$ cat src/rtl/prbs5_pkg.sv
// Shared definitions for the PRBS5 checker and its benches: FSM states,
// LFSR geometry, the reference seed and the generator next-state function.
package prbs5_pkg;

    typedef enum logic [1:0] {
        FILL   = 2'd0,
        SYNC   = 2'd1,
        LOCKED = 2'd2
    } state_t;

    localparam int          LFSR_W = 5;
    localparam int          TAP_A  = 0;
    localparam int          TAP_B  = 2;
    localparam logic [4:0]  SEED   = 5'b00001;

    // Generator step: output bit is s[0], feedback enters at the top.
    function automatic logic [LFSR_W-1:0] next_state(input logic [LFSR_W-1:0] s);
        return {s[TAP_A] ^ s[TAP_B], s[LFSR_W-1:1]};
    endfunction

endpackage

$ cat src/rtl/prbs5_predictor.sv
// Window register of the last five received (or predicted) bits plus the
// combinational prediction of the next bit.
import prbs5_pkg::*;

module prbs5_predictor (
    input  logic clk,
    input  logic reset,
    input  logic shift_en,
    input  logic use_pred,
    input  logic win_clr,
    input  logic in_bit,
    output logic p,
    output logic win_zero
);

    logic [LFSR_W-1:0] r;

    assign p        = r[TAP_A] ^ r[TAP_B];
    assign win_zero = (r == '0);

    // Shifting p back in is exactly one generator step, so reuse next_state.
    always_ff @(posedge clk or posedge reset) begin
        if (reset) begin
            r <= '0;
        end else if (win_clr) begin
            r <= '0;
        end else if (shift_en) begin
            if (use_pred) begin
                r <= next_state(r);
            end else begin
                r <= {in_bit, r[LFSR_W-1:1]};
            end
        end
    end

endmodule

$ cat config.mk
export PLATFORM = asap7
export DESIGN_NAME = prbs5_predictor
export DESIGN_NICKNAME = d
export VERILOG_FILES = /design/src/rtl/prbs5_pkg.sv /design/src/rtl/prbs5_predictor.sv
export SDC_FILE = /design/constraint.sdc
export NUM_CORES = 1
export LEC_CHECK = 0
export BUFFER_PORTS_ARGS = -buffer_cell BUFx3_ASAP7_75t_R
export CAP_MARGIN = 20
export CORE_AREA = 1 1 5.1 5.3
export CORNER = BC
export CTS_CLUSTER_DIAMETER = 20
export DETAILED_ROUTE_END_ITERATION = 7
export DIE_AREA = 0 0 6.1 6.3
export PLACE_DENSITY = 0.43
export SETUP_SLACK_MARGIN = 20.0
export SLEW_MARGIN = 10
export SYNTH_ARGS = -nofsm -noshare
export SYNTH_HDL_FRONTEND = slang
export SYNTH_SLANG_ARGS = --single-unit
$ cat constraint.sdc
# times in ps, capacitances in fF
create_clock -name clk -period 200 [get_ports clk]
set_input_delay 40 -clock clk [delete_from_list [all_inputs] [get_ports clk]]
set_output_delay 40 -clock clk [all_outputs]
set_load 0.5 [all_outputs]
* Word-level counts from Yosys, hierarchy flattened
Index checks and enable logic that the tools add are counted.
Widths: inputs -> output; s select.
** Cells by class
- Mux-type cells :: 3
- Bitwise operators :: 1
- Reduce and logical (&&, ||, !) cells :: 2
** Operators with widths (number)
- $mux 5 :: 3
- $logic_not 5->1 :: 1
- $reduce_bool 2->1 :: 1
- $xor 1x1->1 :: 1
** Storage, ports and cells
- Logic and storage cells :: 7
- Output and inout port bits :: 2
- Input bits :: 6
- Register bits after elaboration :: 5

* Depth between registers and ports, before layout
Gate-level depths: netlist of the first run.
- Depth after elaboration :: 4
- Mapped depth :: 4
- Mapped depth without buffers :: 3

* Worst setup path before layout of the first run
No wires, ideal clock.
- Path type :: flip-flop to output port
- Start point :: register r[2]
- End point :: output win_zero
- Setup slack :: 79.6 ps
- Required time :: 160.0 ps
- Path buffers :: 0
- Cell stages (with the launch flop) :: 2
- Arrival :: 80.4 ps
- Cells stage by stage :: DFFASRHQNx1 -> AND5x1
** Between the ends
- Word-level cells in the longest chain between the ends :: 1
** RTL lines
- from (decl) :: RTL line prbs5_predictor.sv:16 : logic [LFSR_W-1:0] r;
- from (signal assigned) :: RTL line prbs5_predictor.sv:29 : r <= next_state(r);
- from (signal assigned) :: RTL line prbs5_predictor.sv:31 : r <= {in_bit, r[LFSR_W-1:1]};
- $logic_not 5->1 :: RTL line prbs5_predictor.sv:19 : assign win_zero = (r == '0);
- to (decl) :: RTL line prbs5_predictor.sv:13 : output logic win_zero
Every way passes these cells.

* Worst setup path after layout of the first run
Ends and elaborated chain as after synthesis.

==> reports/metrics.yaml, run 1 <==
status:
  status: "finished clean"
route:
  wl_m3_microns: 27
  dr.pass1.iters: 1
  post-route-drc-count: 0
  antenna_left: 0
  wl_per_cell_microns: 0.958
  wirelength_microns: 69
  via_per_inst: 3.90
  drt-initial-drc-count: 0
  wl_m4_microns: 9
  vias: 281
  drt-m2-wl_microns: 28
timing:
  slew_violations: 0
  tightest_slew_ps: 37.4
  timing.clock.skew_ps: 0.905
  fin_setup_tns_ps: 0
  fin_crit_ps: 165
  fmax_mhz: 6060
  finalSetupViolCount: 0
  hold_slack_ps: 16.4
  slew_headroom_pct: 88.3
  final-hold-violation-count: 0
  period_share_pct: 82.5
  setup_slack_ps: 35.0
  rsz0062_at_grt: "false"
floorplan:
  die_h_microns: 6.30
  core_area_sq_um: 16.4
  die-area_sq_um: 38.4
  die_x_microns: 6.10
  initial_core_util_pct: 23.6
  rows: 15
  ios: 8
worst_setup_path:
  r2r_slack_ps: 80
  worstPathMaxFanout: 4
  worst_setup_path_start_kind: "register"
  r2r_start: "r[2]"
  crit_slowest_cell: "DFFASRHQNx1"
  cp.arrival_ps: 125
  cp_cell_sequence: "AND5x1 > BUFx3"
  required_ps: 160
  critical_path_class: "register to primary output"
  cp_slowest_stage_delay_ps: 52
  r2r-end: "r[4]"
  end_kind: "primary output"
  reg2reg_depth: 3
placement:
  port_buffers: 7
  dp.cells: 68
  dp.final_hpwl_microns: 54.7
  dp_slack_ps: 63.7
  gp_congestion: 0.457
  post_dp_cell_area_sq_um: 5.41
yosys:
  synth_cell_types: 10
  synth_seq_area_share_pct: 49.1
  synthCells: 28
  netlist_top_cells_area: "DFFASRHQNx1 (49%), OA211x2 (12%), NAND2x1 (9.1%)"
  synth_top_area_share_pct: 49.1
  ys_warn_count: 1
  synth_seq_cells: 5
  syn-mean-instance-area_sq_um: 0.138
  synthesis.area_sq_um: 3.86
  synth_top_cell_by_area: "DFFASRHQNx1"
clocking:
  clk_latency_ps: 26
  cts_tree: "built"
  cts_root_buf: "BUFx2"
  cts-htree-levels: 1
  clock_path_buffers: 2
  cts_resized: 0
  hold_buffers: 0
  cts_setup_buffers: 0
  cts_sinks: 5
  cts_made_buffers: 3
  path_clk_slew_ps: 9
cells_and_area:
  regArea_sq_um: 1.90
  n_antenna_cell: 0
  fillers: 105
  final_area_sq_um: 5.70
  top_regs: "r: 5 flops"
  area_growth_pct: 47.5
  fin_nets: 49
  multi_input_area_sq_um: 1.50
  top_register: "r"
  post-route-util_pct: 34.8
  drive_gt1_share_pct: 42.9
  largest_register_ff_count: 5
  fin_cells: 72
grt:
  grt_max_degree: 11
  grt_pass1_wl_microns: 116
  grt_usage_pct: 2.62
  grt_pass1_vias: 291
  grt-ovfl-total: 0
job:
  cap_viol_max_count: 0
power:
  ir_drop_mv: 1.84
  leakagePower_nw: 2.34
  total_power_mw: 0.0918
  powerDensity_mw_per_mm2: 16100
worst_hold_path:
  hp-class: "input port to async pin"
## worst max-delay path, delay by kind of cell (launching register included)
kind | cells | cell delay (ps)
flops | 1 | 52
simple gates | 1 | 33
buf+inv | 1 | 13
## worst max path at each step
| stage | start | endpoint | slack, ps |
|---|---|---|---|
| after global placement | r[2] | win_zero | 65 |
| after detailed placement | r[2] | win_zero | 64 |
| after CTS | r[2] | win_zero | 35 |
| after floorplan | r[2] | win_zero | 80 |
| final | r[2] | win_zero | 35 |
| after global routing | r[2] | win_zero | 31 |
## layout by cell type (no fill, tap or decap), drive strengths merged
cell type | netlist | layout
NOR2 | 1 | 1
OA21 | 3 | 3
TIEHI | 1 | 5
AND5 | 1 | 1
DFFASRHQN | 5 | 5
OA211 | 4 | 4
BUF | 1 | 11
NAND2 | 4 | 4
INV | 7 | 7
XOR2 | 1 | 1
## where the power goes
group / total, mW / switching, mW / internal (mW)
combinational: 0.0189 / 0.00750 / 0.0114
clock: 0.0419 / 0.0158 / 0.0262
sequential: 0.0310 / 0.00296 / 0.0281
total: 0.0918 / 0.0262 / 0.0656
## layer usage
metal / track usage, % / vias up / share of wire (%)
M7: 0 / - / 0
M2: 4.97 / 149 / 41
M5: 2.94 / 0 / 5.8
M1: - / 111 / -
M3: 4.07 / 16 / 39
M4: 1.26 / 5 / 13
M6: 0 / 0 / 0
## cell type report
class / instances / share of cell area [%]
repair buffers: 7 / 10.7
tie cells: 5 / 3.84
inverters: 7 / 5.37
clock buffers: 4 / 5.12
well taps: 30 / 15.3
flip-flops and latches: 5 / 33.2
multi-input cells: 14 / 26.3
## cell usage after synthesis
cell         count
XOR2x1           1
NAND2x1          4
NOR2x1           1
OA211x2          4
BUFx4f           1
INVx1            7
DFFASRHQNx1      5
AND5x1           1
OA21x2           3
TIEHIx1          1
## cells by family after synthesis
logic type	after synthesis	synth area share, %
AOI/OAI and AO/OA	7	20.0
other	1	1.13
xor gates and xnor gates	1	4.53
DFF	5	49.1
buffers and inverters	8	10.9
and+or+nand+nor	6	14.3
Note: power is estimated with default switching activity, not from simulation.
==> inputs of run 2 (changes only) <==
PLACE_DENSITY = 0.44   (was 0.43)
clock period = 150 ps   (was 200 ps; I/O delays follow)
==> run 2 against run 1 <==
Non-clock buffer count rose by 2. Clock power rose by 32%. Core utilization rose by 1.1 points. Highest routed layer unchanged.
==> reports/metrics.yaml, run 2 (synthesized netlist as in run 1, its figures left out) <==
cells_and_area:
  largest_register_ff_count: 5
  drive_gt1_share_pct: 45.5
  n_antenna_cell: 0
  multi_input_area_sq_um: 1.50
  fillers: 90
  top_register: "r"
  final_cell_mix: "BUFx3 (9), INVx1 (7), DFFASRHQNx1 (5), TIEHIx1 (5)"
  top_regs: "r: 5 flops"
  regArea_sq_um: 1.90
  layout_commonest_cell: "BUFx3"
  area_growth_pct: 52.1
  fin_nets: 51
route:
  wirelength_microns: 65
  drt-initial-drc-count: 4
  wl_m3_microns: 25
  post-route-drc-count: 0
  dr.pass1.iters: 2
  via_per_inst: 3.86
  drt-m2-wl_microns: 24
  wl_m4_microns: 8
  antenna_left: 0
  wl_per_cell_microns: 0.878
  vias: 286
timing:
  finalSetupViolCount: 0
  setup_slack_ps: 1.05
  fin_crit_ps: 149
  rsz0062_at_grt: "true"
  tightest_slew_ps: 31.3
  timing.clock.skew_ps: 0.876
  hold_slack_ps: 6.05
  slew_headroom_pct: 90.2
  slew_violations: 0
  period_share_pct: 99.3
  fmax_mhz: 6710
  final-hold-violation-count: 0
power:
  total_power_mw: 0.124
  ir_drop_mv: 2.48
  powerDensity_mw_per_mm2: 21100
  leakagePower_nw: 2.56
clocking:
  clock_path_buffers: 2
  cts_root_buf: "BUFx2"
  cts_tree: "built"
  cts_resized: 0
  cts-htree-levels: 1
  path_clk_slew_ps: 9
  cts_made_buffers: 3
  clk_latency_ps: 26
  cts_sinks: 5
  hold_buffers: 0
worst_setup_path:
  end_kind: "primary output"
  worst_setup_path_start_kind: "register"
  worstPathMaxFanout: 3
  r2r_slack_ps: 33
  required_ps: 120
  critPathLaunch: "r[0]"
  r2r-end: "r[4]"
  critical_path_class: "register to primary output"
  reg2reg_depth: 3
  r2r_start: "r[0]"
  cp.arrival_ps: 119
floorplan:
  die_x_microns: 6.10
  ios: 8
  core_area_sq_um: 16.4
  rows: 15
  die-area_sq_um: 38.4
  initial_core_util_pct: 23.6
  die_h_microns: 6.30
grt:
  grt_pass1_vias: 296
  grt_usage_pct: 2.70
  grt-ovfl-total: 0
  grt_pass1_wl_microns: 118
  grt_max_degree: 11
placement:
  dp.final_hpwl_microns: 50.6
  gp_congestion: 0.457
  dp_slack_ps: 24.2
  port_buffers: 7
status:
  status: "finished clean"
worst_hold_path:
  hp-class: "input port to async pin"
job:
  cap_viol_max_count: 0
==> run 2: final cells by class <==
class,count,share of cell area [%]
tie,5,3.72
tap,30,14.9
clock buffer,4,4.96
multi-input combinational,14,25.6
sequential,5,32.3
timing repair buffer,9,13.4
inverter,7,5.21
==> run 2: how the worst max path moves through the flow <==
stage,end,cells past startpoint
floorplan,r[4],3
detailed placement,win_zero,2
global placement,win_zero,2
global route,win_zero,2
finish,win_zero,2
CTS,win_zero,2
==> run 2: power by group <==
part | internal [mW] | leakage (nW) | total (mW) | switching (mW)
clock network | 0.0349 | 0.174 | 0.0555 | 0.0206
logic | 0.0167 | 1.85 | 0.0276 | 0.0109
registers | 0.0374 | 0.534 | 0.0406 | 0.00318
==> run 2: through the flow <==
stage	TNS, ps	area [sq um]	instances	util [%]
after floorplan	0	4.04	32	-
after global placement	0	5.41	68	33.0
after detailed placement	0	5.41	68	33.0
after CTS	-0.637	5.79	73	35.3
after global routing	-2.77	5.88	74	35.8
final	0	5.88	74	35.8
==> run 2: worst max-delay path, stage by stage (launching register included) <==
cell         delay (ps)
DFFASRHQNx1          49
AND5x1               31
BUFx3                13
==> run 2: per-layer routing <==
layer,up-vias,share of wire (%),global-route usage (%)
M1,113,-,-
M2,150,37,4.86
M3,17,38,3.82
M4,6,12,1.61
M5,0,9.2,3.48
M6,0,0,0
M7,-,0,0
==> run 2: what timing repair did <==
item,in CTS,in global routing
setup buffers,1,1
endpoints found under the hold margin,0,0
pin swaps,2,2
setup endpoints to repair,2,2
==> inputs of run 3 (changes only) <==
--- a/config.mk
+++ b/config.mk
@@ -14,2 +14,3 @@
 export DIE_AREA = 0 0 6.1 6.3
+export HOLD_SLACK_MARGIN = 10.0
 export PLACE_DENSITY = 0.44
--- a/constraint.sdc
+++ b/constraint.sdc
@@ -4,2 +4,2 @@
 set_output_delay 30 -clock clk [all_outputs]
-set_load 0.5 [all_outputs]
+set_load 2 [all_outputs]
==> run 3 against run 2 <==
The run now ends with negative setup slack unresolved. Non-clock buffer count is 1 higher. Setup slack worse by 2.0 ps. Sequential share of layout area is 0.40 points lower. Global-route usage is 0.057 points lower. Critical endpoint unchanged. Critical path type unchanged. Die area stayed put. Largest power group unchanged. Critical path depth stayed put.
==> reports/metrics.yaml, run 3 (synthesized netlist as in run 1, its figures left out) <==
worst_setup_path:
  reg2reg_depth: 3
  required_ps: 120
  crit_slowest_cell: "DFFASRHQNx1"
  worstPathMaxFanout: 3
  end_kind: "primary output"
  worst_setup_path_start_kind: "register"
  cp_cell_sequence: "AND5x1 > BUFx3"
  cp_slowest_stage_delay_ps: 49
  critical_path_class: "register to primary output"
  cp.arrival_ps: 121
route:
  antenna_left: 0
  drt-initial-drc-count: 5
  dr.pass1.iters: 3
  via_per_inst: 3.63
  wirelength_microns: 66
  vias: 272
  post-route-drc-count: 0
  wl_per_cell_microns: 0.880
cells_and_area:
  final_cell_mix: "BUFx3 (9), INVx1 (7), BUFx2 (5), DFFASRHQNx1 (5), TIEHIx1 (5)"
  top_register: "r"
  area_growth_pct: 54.0
  fin_cells: 75
  post-route-util_pct: 36.3
  fin_nets: 52
  n_antenna_cell: 0
  fillers: 100
  largest_register_ff_count: 5
  top_regs: "r: 5 flops"
  drive_gt1_share_pct: 46.7
  layout_commonest_cell: "BUFx3"
clocking:
  cts_root_buf: "BUFx2"
  path_clk_slew_ps: 9
  cts_resized: 0
  cts_made_buffers: 3
  clk_latency_ps: 26
  cts_tree: "built"
  clock_path_buffers: 2
  cts-htree-levels: 1
  cts_sinks: 5
floorplan:
  die_x_microns: 6.10
  rows: 15
  die-area_sq_um: 38.4
  core_area_sq_um: 16.4
  ios: 8
  die_h_microns: 6.30
  initial_core_util_pct: 23.6
grt:
  grt_max_degree: 11
  grt_pass1_wl_microns: 119
  grt-ovfl-total: 0
  grt_usage_pct: 2.64
  grt_pass1_vias: 290
placement:
  dp.cells: 68
  gp_congestion: 0.457
  dp.final_hpwl_microns: 55
  port_buffers: 7
power:
  ir_drop_mv: 3.79
  powerDensity_mw_per_mm2: 21000
  leakagePower_nw: 2.61
  total_power_mw: 0.125
timing:
  period_share_pct: 101
  fin_setup_tns_ps: -0.926
  fin_crit_ps: 151
  hold_slack_ps: 18.7
  fmax_mhz: 6630
  final-hold-violation-count: 0
  tightest_slew_ps: 30.4
  rsz0062_at_grt: "true"
  slew_headroom_pct: 90.5
  finalSetupViolCount: 1
  timing.clock.skew_ps: 1.02
  setup_slack_ps: -0.926
  slew_violations: 0
job:
  cap_viol_max_count: 0
worst_hold_path:
  hp-class: "input port to async pin"
status:
  violations: "negative setup slack"
  status: "finished with violations"
run 3: power breakdown:
group / total (mW) / internal (mW) / switching (mW)
Sequential: 0.0407 / 0.0374 / 0.00322
Combinational: 0.0298 / 0.0172 / 0.0126
Clock: 0.0545 / 0.0349 / 0.0197
run 3: worst paths after layout:
check,from,end,slack (ps)
worst min register to register,r[1],r[1],61
max in group asynchronous,reset,r[2],121
min in group clk,win_clr,r[4],25
worst max register to register,r[0],r[4],33
worst max-delay path,r[0],win_zero,-0.9
worst min-delay path,reset,r[3],19
run 3: per-layer routing:
metal,part of all wire [%],vias up,wire [microns],track usage (%)
M7,0,-,0,0
M6,0,0,0,0
M5,6.1,0,4,2.83
M4,14,4,9,1.83
M3,42,14,28,3.99
M2,36,139,24,4.76
M1,-,115,-,-
run 3: stage by stage:
| step | area, sq um | setup WS, ps |
|---|---|---|
| 2_1_floorplan | 4.04 | 29.7 |
| 3_3_place_gp | 5.41 | 23.6 |
| 3_5_place_dp | 5.41 | 22.1 |
| 4_1_cts | 5.95 | -1.71 |
| 5_1_grt | 5.95 | -4.91 |
| 6_report | 5.95 | -0.926 |
run 3: critical path, delay by kind of cell, from the launching register on:
kind / cells / cell delay [ps]
and+or+nand+nor: 1 / 32
buffers and inverters: 1 / 15
DFF: 1 / 49
run 3: layout make-up:
| cell class | instances | area, sq um | share of cell area [%] |
|---|---|---|---|
| inverters | 7 | 0.306 | 5.15 |
| tie cells | 5 | 0.219 | 3.68 |
| repair buffers | 10 | 0.860 | 14.5 |
| clock buffers | 4 | 0.292 | 4.90 |
| well taps | 30 | 0.875 | 14.7 |
| multi-input cells | 14 | 1.50 | 25.2 |
| flip-flops and latches | 5 | 1.90 | 31.9 |
run 3: timing repair:
action	4_1_cts	5_1_grt
setup endpoints to repair	2	2
hold endpoints to repair	5	0
hold buffers	1	0
pin swaps	2	0
setup buffers	2	0
